==> config.mk <==
export PLATFORM = asap7
export DESIGN_NAME = axi_bus_sched
export DESIGN_NICKNAME = d
export VERILOG_FILES = /design/src/rtl/axi_ctrl_pkg.sv /design/src/rtl/rr_pick.sv /design/src/rtl/axi_bus_sched.sv
export SDC_FILE = /design/constraint.sdc
export NUM_CORES = 1
export LEC_CHECK = 0
export BUFFER_PORTS_ARGS = -buffer_cell BUFx2_ASAP7_75t_R
export CAP_MARGIN = 25
export CORE_AREA = 2 2 8.2 8.4
export CORNER = BC
export CTS_CLUSTER_DIAMETER = 40
export DETAILED_ROUTE_END_ITERATION = 8
export DIE_AREA = 0 0 10.2 10.4
export PLACE_DENSITY = 0.85
export SLEW_MARGIN = 20
export SYNTH_ARGS = -nofsm -noshare
export SYNTH_HDL_FRONTEND = slang
export SYNTH_SLANG_ARGS = --single-unit
==> constraint.sdc <==
# times in ps, capacitances in fF
create_clock -name clk -period 280 [get_ports clk]
set_clock_uncertainty 20 [all_clocks]
set_input_delay 42 -clock clk [delete_from_list [all_inputs] [get_ports clk]]
set_output_delay 42 -clock clk [all_outputs]
set_load 3 [all_outputs]
==> src/rtl/axi_ctrl_pkg.sv <==
// Shared types and response codes for the AXI interconnect control blocks.
package axi_ctrl_pkg;

  typedef enum logic [2:0] {ARB, WRITE, WRESP, READ, TOUT} sched_state_e;

  localparam logic [1:0] RESP_OKAY   = 2'b00;
  localparam logic [1:0] RESP_EXOKAY = 2'b01;
  localparam logic [1:0] RESP_SLVERR = 2'b10;
  localparam logic [1:0] RESP_DECERR = 2'b11;

endpackage

==> src/rtl/rr_pick.sv <==
// Combinational round-robin picker: first requester at or above i_ptr,
// otherwise the lowest-index requester.
module rr_pick #(
  parameter int NUM_M = 2,
  parameter int IDW   = 1
) (
  input  logic [NUM_M-1:0] i_req,
  input  logic [IDW-1:0]   i_ptr,
  output logic [NUM_M-1:0] o_pick,
  output logic [IDW-1:0]   o_idx
);

  logic [NUM_M-1:0] w_masked;
  logic             w_found;

  always_comb begin
    // NOTE: every output gets a default before any branch so no latch is inferred.
    w_masked = '0;
    o_pick   = '0;
    o_idx    = '0;
    w_found  = 1'b0;
    for (int i = 0; i < NUM_M; i++) begin
      w_masked[i] = i_req[i] && (i >= int'(i_ptr));
    end
    // Masked chain wins; the unmasked chain only supplies the wrap-around.
    for (int i = 0; i < NUM_M; i++) begin
      if (!w_found && w_masked[i]) begin
        o_pick[i] = 1'b1;
        o_idx     = IDW'(i);
        w_found   = 1'b1;
      end
    end
    for (int i = 0; i < NUM_M; i++) begin
      if (!w_found && i_req[i]) begin
        o_pick[i] = 1'b1;
        o_idx     = IDW'(i);
        w_found   = 1'b1;
      end
    end
  end

endmodule

==> src/rtl/axi_bus_sched.sv <==
// Round-robin bus-ownership scheduler: grants the slave port to one master for
// one whole AXI transaction, with a watchdog that aborts stalled transactions.
module axi_bus_sched
  import axi_ctrl_pkg::*;
#(
  parameter int NUM_M       = 2,
  parameter int TIMEOUT_CYC = 256,
  parameter int IDW         = (NUM_M > 2) ? $clog2(NUM_M) : 1
) (
  input  logic             clk,
  input  logic             rst,
  input  logic [NUM_M-1:0] m_awvalid,
  input  logic [NUM_M-1:0] m_arvalid,
  input  logic             aw_fire,
  input  logic             wlast_fire,
  input  logic             b_fire,
  input  logic             ar_fire,
  input  logic             rlast_fire,
  input  logic [1:0]       resp,
  input  logic             abort_ack,
  output logic [NUM_M-1:0] gnt,
  output logic [IDW-1:0]   gnt_id,
  output logic             wr_sel,
  output logic             abort,
  output logic [7:0]       err_cnt
);

  localparam int             TW        = $clog2(TIMEOUT_CYC);
  localparam logic [TW-1:0]  TOUT_LAST = TW'(TIMEOUT_CYC - 1);
  localparam logic [IDW-1:0] LAST_ID   = IDW'(NUM_M - 1);

  sched_state_e     r_state, w_state_nxt;
  logic [NUM_M-1:0] r_gnt, w_gnt_nxt;
  logic [IDW-1:0]   r_gnt_id, w_gnt_id_nxt;
  logic [IDW-1:0]   r_ptr, w_ptr_nxt;
  logic             r_wr_sel, w_wr_sel_nxt;
  logic             r_aw_done, w_aw_done_nxt;
  logic             r_wl_done, w_wl_done_nxt;
  logic             r_ar_done, w_ar_done_nxt;
  logic [TW-1:0]    r_tout_cnt, w_tout_cnt_nxt;
  logic [7:0]       r_err_cnt, w_err_cnt_nxt;

  logic [NUM_M-1:0] w_req, w_pick;
  logic [IDW-1:0]   w_pick_id;
  logic             w_any_fire, w_resp_err, w_release, w_err_inc;
  logic             w_aw_seen, w_wl_seen;

  assign w_req      = m_awvalid | m_arvalid;
  assign w_any_fire = aw_fire | wlast_fire | b_fire | ar_fire | rlast_fire;
  assign w_aw_seen  = r_aw_done | aw_fire;
  assign w_wl_seen  = r_wl_done | wlast_fire;

  rr_pick #(.NUM_M(NUM_M), .IDW(IDW)) u_rr_pick (
    .i_req  (w_req),
    .i_ptr  (r_ptr),
    .o_pick (w_pick),
    .o_idx  (w_pick_id)
  );

  always_comb begin
    case (resp)
      RESP_OKAY, RESP_EXOKAY:   w_resp_err = 1'b0;
      RESP_SLVERR, RESP_DECERR: w_resp_err = 1'b1;
      default:                  w_resp_err = 1'b0;
    endcase
  end

  always_comb begin
    w_state_nxt    = r_state;
    w_gnt_nxt      = r_gnt;
    w_gnt_id_nxt   = r_gnt_id;
    w_ptr_nxt      = r_ptr;
    w_wr_sel_nxt   = r_wr_sel;
    w_aw_done_nxt  = r_aw_done;
    w_wl_done_nxt  = r_wl_done;
    w_ar_done_nxt  = r_ar_done;
    w_tout_cnt_nxt = r_tout_cnt;
    w_err_cnt_nxt  = r_err_cnt;
    w_release      = 1'b0;
    w_err_inc      = 1'b0;

    // Watchdog runs in every ownership phase; transitions below only occur on a
    // fire, so they never collide with a timeout.
    if (r_state inside {WRITE, WRESP, READ}) begin
      w_tout_cnt_nxt = w_any_fire ? '0 : r_tout_cnt + 1'b1;
      if (r_tout_cnt == TOUT_LAST && !w_any_fire) begin
        w_state_nxt = TOUT;
        w_err_inc   = 1'b1;
      end
    end

    case (r_state)
      ARB: begin
        if (|w_req) begin
          w_gnt_nxt      = w_pick;
          w_gnt_id_nxt   = w_pick_id;
          w_wr_sel_nxt   = |(m_awvalid & w_pick);
          w_state_nxt    = (|(m_awvalid & w_pick)) ? WRITE : READ;
          w_aw_done_nxt  = 1'b0;
          w_wl_done_nxt  = 1'b0;
          w_ar_done_nxt  = 1'b0;
          w_tout_cnt_nxt = '0;
        end
      end
      WRITE: begin
        w_aw_done_nxt = w_aw_seen;
        w_wl_done_nxt = w_wl_seen;
        if (w_aw_seen && w_wl_seen) begin
          w_state_nxt    = WRESP;
          w_tout_cnt_nxt = '0;
        end
      end
      WRESP: w_release = b_fire;
      READ: begin
        if (!(ar_fire && rlast_fire)) begin
          if (!r_ar_done && ar_fire) w_ar_done_nxt = 1'b1;
          else if (r_ar_done && rlast_fire) w_release = 1'b1;
        end
      end
      TOUT:    w_release = abort_ack;
      default: w_state_nxt = ARB;
    endcase

    if (w_release) begin
      w_ptr_nxt    = (r_gnt_id == LAST_ID) ? '0 : r_gnt_id + 1'b1;
      w_gnt_nxt    = '0;
      w_gnt_id_nxt = '0;
      w_wr_sel_nxt = 1'b0;
      w_state_nxt  = ARB;
      if (r_state != TOUT && w_resp_err) w_err_inc = 1'b1;
    end

    if (w_err_inc && r_err_cnt != 8'hFF) w_err_cnt_nxt = r_err_cnt + 8'd1;
  end

  always_ff @(posedge clk) begin
    // NOTE: sequential state uses non-blocking assignments only.
    if (rst) begin
      r_state    <= ARB;
      r_gnt      <= '0;
      r_gnt_id   <= '0;
      r_ptr      <= '0;
      r_wr_sel   <= 1'b0;
      r_aw_done  <= 1'b0;
      r_wl_done  <= 1'b0;
      r_ar_done  <= 1'b0;
      r_tout_cnt <= '0;
      r_err_cnt  <= '0;
    end else begin
      r_state    <= w_state_nxt;
      r_gnt      <= w_gnt_nxt;
      r_gnt_id   <= w_gnt_id_nxt;
      r_ptr      <= w_ptr_nxt;
      r_wr_sel   <= w_wr_sel_nxt;
      r_aw_done  <= w_aw_done_nxt;
      r_wl_done  <= w_wl_done_nxt;
      r_ar_done  <= w_ar_done_nxt;
      r_tout_cnt <= w_tout_cnt_nxt;
      r_err_cnt  <= w_err_cnt_nxt;
    end
  end

  assign gnt     = r_gnt;
  assign gnt_id  = r_gnt_id;
  assign wr_sel  = r_wr_sel;
  assign abort   = (r_state == TOUT);
  assign err_cnt = r_err_cnt;

endmodule

==> flow_summary_export.csv, run 1 <==
group,metric,value,unit
routing,drtIter0Drc,5,
power,max-vdd-ir-drop,3.47,mV
power,p_per_area,13100,nW/um^2
critical_path,rr_endpoint,"r_state[2]",
cts,htree_levels,1,
cts,cts_resized,0,
finish,fin_nets,211,
critical_path,critPathKind,"reg -> reg",
finish,syn_to_final_growth,16.7,%
timing,setup_violations,0,
timing,min_period_over_period,87.9,%
routing,dr_wl_m4,30,um
floorplanning,fp.coreArea,37.9,sq um
logic_synthesis,ys.warnings.count,1,
global_route,grt_pass1_wl,664,um
routing,vias,1539,
floorplanning,die-width,10.2,um
critical_path,startpoint,"r_state[1]",
run_status,status,"completed",
finish,layout_common_cells,"29 x BUFx2, 27 x INVx1, 26 x DFFHQNx1",
timing,fmaxAchievable,4060,MHz
routing,ant_nets,0,
floorplanning,rows,23,
critical_path,worstSetupStartpointType,"flop",
routing,wl_per_cell,1.69,um
timing,worst_pin_slew,59.5,ps
run,cap_viol_max_count,0,
timing,fin_tns_setup,0,ps
routing,drt-m2-wl,141,um
finish,antenna_cells,0,
logic_synthesis,synth_area,20.5,sq um
logic_synthesis,synth_fp_nets,181,
power,power.leakage,14.3,nW
cts,cts_buffers,3,
cts,cts.sinks,26,
placed_design,place_hpwl,337,um
finish,fin_area,23.9,sq um
critical_path,cp-end-kind,"flop",
timing,rsz0062_at_grt,"false",
critical_path,cp-endpoint,"r_state[2]",
critical_path,slowest_delay,58,ps
cts,clock_latency,38,ps
logic_synthesis,synth.yosys.seq_area_share,37.1,%
floorplanning,io_pins,27,
timing,slew_headroom,81.4,%
critical_path,crit_chain,"AND2x4 > OR4x1 > OR3x1 > OR3x2 > OR3x1 > AOI21x1",
logic_synthesis,synth_cell_types,33,
timing,hold_violations,0,
routing,route.detailed.drc,0,
routing,viasPerCell,6.36,
timing,finalMaxSlewViolations,0,
cts,cts-root-buf,"BUFx2",
placed_design,placed_area,23.5,sq um
critical_path,path_max_fanout,10,
hold_path,holdCritPathClass,"in -> reg",
critical_path,r2r_start,"r_state[1]",
critical_path,critPathSlowestCell,"DFFHQNx1",
floorplanning,die-area,106,sq um
placed_design,portBuffers,25,
finish,drive_gt1_share,34.7,%
cts,tritoncts,"built",
finish,final-seq-area,7.58,sq um
logic_synthesis,synth_async_sr_flop_share,0,%
routing,first_pass_iters,2,
global_route,first_global_vias,1506,
cts,cts.path.max_buffers,2,
finish,final_common_cell,"BUFx2",
timing,finalCriticalPeriod,246,ps
placed_design,dp.cells,237,
logic_synthesis,avgSynthCellArea,0.122,sq um
critical_path,r2r_cells,6,
critical_path,reg2reg_slack,34,ps
global_route,grtUsageTotal,4.74,%
floorplanning,initial_core_util,54.0,%
critical_path,arrival,256,ps
critical_path,crit_top_cell,"OR3x1",
placed_design,gp_congestion,0.513,
finish,multiInputGateArea,11.2,sq um
global_route,grt-ovfl-total,0,
critical_path,cp.required,290,ps
routing,wl_m3,213,um
routing,dr.max_layer_used,"M5",
finish,fill_cells,203,
cts,clk_transition_reported_paths,34,ps
floorplanning,dieHeight,10.4,um
logic_synthesis,netlist_instances,167,
logic_synthesis,synthFlopType,"DFFHQNx1",
finish,stdcell_count,242,
logic_synthesis,synth_seq_cells,26,
routing,drt_wl_total,408,um
global_route,grt_max_degree,16,
-- repair_timing --
action                                 4_1_cts  5_1_grt
hold buffers                                 1        0
endpoints found under the hold margin        2        0
setup buffers                                0        0
-- worst min-delay path by stage --
stage                          start    endpoint  slack [ps]  cells past startpoint
after CTS                        rst  err_cnt[6]           6                      3
after global placement    err_cnt[7]  err_cnt[6]          24                      1
after detailed placement  err_cnt[7]  err_cnt[6]          25                      1
final                            rst  err_cnt[1]           6                      3
after floorplan                  rst  err_cnt[6]          17                      1
after global routing             rst  err_cnt[1]           5                      3
-- layer usage --
layer | vias to the layer above | GRT usage, %
M1 | 616 | -
M2 | 819 | 9.29
M3 | 80 | 10.4
M4 | 24 | 1.29
M5 | 0 | 1.85
M6 | 0 | 0
M7 | - | 0
-- layout make-up --
| class | instances | area share (%) |
|---|---|---|
| clock buffers | 3 | 0.916 |
| flip-flops and latches | 26 | 31.7 |
| repair buffers | 30 | 9.40 |
| multi-input cells | 108 | 46.8 |
| clock inverters | 1 | 0.305 |
| inverters | 28 | 5.19 |
| well taps | 46 | 5.62 |
-- per-stage QoR --
stage               hold slack, ps  worst slack [ps]  util, %  total power [mW]
global placement              24.5              23.6     62.1             0.256
CTS                           5.72              35.4     63.0             0.315
detailed placement            24.9              22.1     62.1             0.258
finish                        5.71              33.9     63.0             0.314
floorplan                     17.3              39.0        -             0.241
global route                  5.00              29.1     63.0             0.323
-- power by group --
group | switching, mW | internal [mW] | leakage [nW]
sequential | 0.00711 | 0.153 | 4.26
combinational | 0.0506 | 0.0416 | 9.81
clock | 0.0440 | 0.0169 | 0.179
-- cell families after synthesis --
| group | share of synthesized area (%) |
|---|---|
| flip-flops | 37.1 |
| AND/OR/NAND/NOR | 33.9 |
| AO/OA/AOI/OAI | 18.3 |
| buffers and inverters | 8.27 |
| XOR/XNOR | 2.42 |
-- worst max-delay path: cells and delay by family, from the launching register on --
kind,cells,cell delay [ps]
AND/OR/NAND/NOR,5,149
flip-flops,1,58
AO/OA/AOI/OAI,1,9
-- synth_stat cells (all sizes together), types with 3 or more instances --
| library cell | number | share of area, % |
|---|---|---|
| INV | 28 | 6.1 |
| OA21 | 6 | 3.0 |
| AOI21 | 3 | 1.7 |
| AND4 | 3 | 1.5 |
| NOR2 | 12 | 5.1 |
| OA211 | 4 | 2.3 |
| AND3 | 13 | 5.8 |
| OR4 | 5 | 2.5 |
| OR2 | 4 | 1.7 |
| NAND2 | 16 | 7.1 |
| BUF | 5 | 2.2 |
| OR5 | 3 | 1.7 |
| DFFHQN | 26 | 37 |
| OAI21 | 5 | 2.9 |
| OR3 | 8 | 3.6 |
| AND2 | 7 | 3.3 |
| AO21 | 7 | 3.1 |
-- registers in the layout (all words and copies together) (netlist names) --
register and count:
err_cnt 8, gnt 2, r_ar_done 1, r_aw_done 1, r_ptr 1, r_state 3, r_tout_cnt 8, r_wl_done 1
wr_sel 1
(Power assumes the default switching activity.)
==> inputs of run 2 (changes only) <==
==> constraint.sdc (replaced) <==
# times in ps, capacitances in fF
create_clock -name clk -period 280 [get_ports clk]
set_clock_uncertainty 20 [all_clocks]
set_input_delay 28 -clock clk [delete_from_list [all_inputs] [get_ports clk]]
set_output_delay 28 -clock clk [all_outputs]
set_load 3 [all_outputs]
==> run 2 against run 1 <==
Sequential cell count unchanged. Cell count increased by 0.83%. First-iteration DRC count grew to 4.4 times the previous value. Routed wire length decreased by 4.4%. Maximum frequency shrank 0.59%. Combinational power increased by 0.8%. Clock power grew 8.0%. Register-to-register slack barely moved. Count of clock-buffer cells in the layout increased by 1. Global-route usage fell by 0.17 points. Critical path type unchanged. Critical endpoint is now err_cnt[0]. Largest cell class unchanged.
==> flow_summary_export.csv, run 2 (synthesized netlist as in run 1, its figures left out) <==
group,metric,value,unit
power,p_per_area,13300,nW/um^2
run,cap_viol_max_count,0,
critical_path,slowest_delay,51,ps
global_route,grt_max_degree,15,
floorplanning,initial_core_util,54.0,%
cts,cts_resized,0,
global_route,grtUsageTotal,4.58,%
run_status,status,"completed",
routing,viasPerCell,6.31,
critical_path,path_max_fanout,8,
global_route,grt_pass1_wl,657,um
floorplanning,fp.coreArea,37.9,sq um
finish,stdcell_count,244,
timing,rsz0062_at_grt,"false",
cts,cts.path.max_buffers,2,
placed_design,dp.cells,236,
routing,vias,1540,
cts,tritoncts,"built",
hold_path,holdCritPathClass,"in -> reg",
critical_path,arrival,259,ps
timing,hold_violations,0,
routing,drt_wl_total,390,um
floorplanning,rows,23,
global_route,grt-ovfl-total,0,
routing,ant_nets,0,
timing,fin_tns_setup,0,ps
critical_path,critPathBufInv,0,
critical_path,critPathSlowestCell,"DFFHQNx1",
cts,clock_latency,37,ps
finish,final_common_cell,"BUFx2",
placed_design,place_hpwl,319,um
routing,drtIter0Drc,22,
finish,drive_gt1_share,35.4,%
power,max-vdd-ir-drop,3.49,mV
timing,finalCriticalPeriod,248,ps
critical_path,critPathKind,"reg -> reg",
routing,first_pass_iters,3,
critical_path,cp-end-kind,"flop",
cts,cts_buffers,3,
floorplanning,die-area,106,sq um
routing,route.detailed.drc,0,
finish,fin_nets,213,
timing,worst_pin_slew,59.2,ps
critical_path,crit_chain,"OR4x1 > OR4x1 > OR4x1 > NAND2x2 > OR2x2 > AND3x2",
floorplanning,io_pins,27,
critical_path,worstSetupStartpointType,"flop",
cts,cts.sinks,26,
critical_path,critPathTopFamily,"simple AND/OR/NAND/NOR gates",
finish,syn_to_final_growth,17.6,%
critical_path,crit_top_cell,"OR4x1",
timing,finalMaxSlewViolations,0,
critical_path,cp.required,291,ps
cts,htree_levels,1,
placed_design,portBuffers,25,
timing,min_period_over_period,88.4,%
power,power.leakage,14.3,nW
critical_path,reg2reg_slack,32,ps
placed_design,gp_congestion,0.516,
finish,fill_cells,204,
timing,setup_violations,0,
timing,fmaxAchievable,4040,MHz
floorplanning,die-width,10.2,um
routing,wl_per_cell,1.60,um
cts,cts-root-buf,"BUFx2",
cts,post-cts-setup-buffers,0,
finish,layout_common_cells,"32 x BUFx2, 27 x INVx1, 26 x DFFHQNx1",
timing,slew_headroom,81.5,%
cts,clk_transition_reported_paths,32,ps
floorplanning,dieHeight,10.4,um
global_route,first_global_vias,1498,
finish,antenna_cells,0,
==> run 2: cell types whose count changed in the layout (fill, tap and decap cells not counted), sizes merged <==
cell / before / now
BUF: 33 / 36
INV: 29 / 28
==> run 2: cell type report <==
class / count / area (sq um) / area share [%]
inverter: 28 / 1.24 / 5.15
clock buffer: 4 / 0.335 / 1.39
tap: 46 / 1.34 / 5.58
timing repair buffer: 32 / 2.38 / 9.88
multi-input combinational: 108 / 11.2 / 46.5
sequential: 26 / 7.58 / 31.5
==> run 2: per-layer routing <==
metal / share of wire, % / routed length, um / global-route usage (%) / up-vias
M7: 0 / 0 / 0 / -
M6: 0 / 0 / 0 / 0
M5: 3.6 / 14 / 1.27 / 0
M4: 7.2 / 28 / 1.33 / 16
M3: 53 / 207 / 9.96 / 71
M2: 36 / 139 / 9.45 / 832
M1: - / - / - / 621
==> run 2: worst paths after layout <==
check                startpoint    endpoint  cells past startpoint
hold / removal     m_arvalid[0]      gnt[0]                      3
setup / recovery  r_tout_cnt[4]  err_cnt[0]                      6
hold reg to reg      err_cnt[7]  err_cnt[6]                      1
setup reg to reg  r_tout_cnt[4]  err_cnt[0]                      6
==> run 2: what timing repair did <==
item / in CTS / in global routing
hold buffers: 4 / 0
hold endpoints to repair: 5 / 0
setup endpoints to repair: 0 / 0
==> run 2: per-stage QoR <==
stage                     utilization (%)  instance area (sq um)  total power [mW]  hold slack [ps]  worst slack [ps]
after floorplan                         -                   20.5             0.241             3.26              41.3
after global placement               61.8                   23.4             0.256             23.3              31.0
after detailed placement             61.8                   23.4             0.258             23.9              30.9
after CTS                            63.5                   24.1             0.320             2.37              34.1
after global routing                 63.5                   24.1             0.328             1.82              27.1
final                                63.5                   24.1             0.319             2.28              32.5
==> run 2: power by group <==
group	leakage (nW)	internal, mW	total (mW)	switching (mW)
sequential	4.26	0.153	0.160	0.00713
combinational	9.79	0.0422	0.0929	0.0507
clock	0.217	0.0233	0.0658	0.0425
total	14.3	0.219	0.319	0.100
==> run 2: worst min-delay path: cells and delay by family <==
family	cells	cell delay, ps
AO/OA/AOI/OAI	2	34
buffers and inverters	1	12
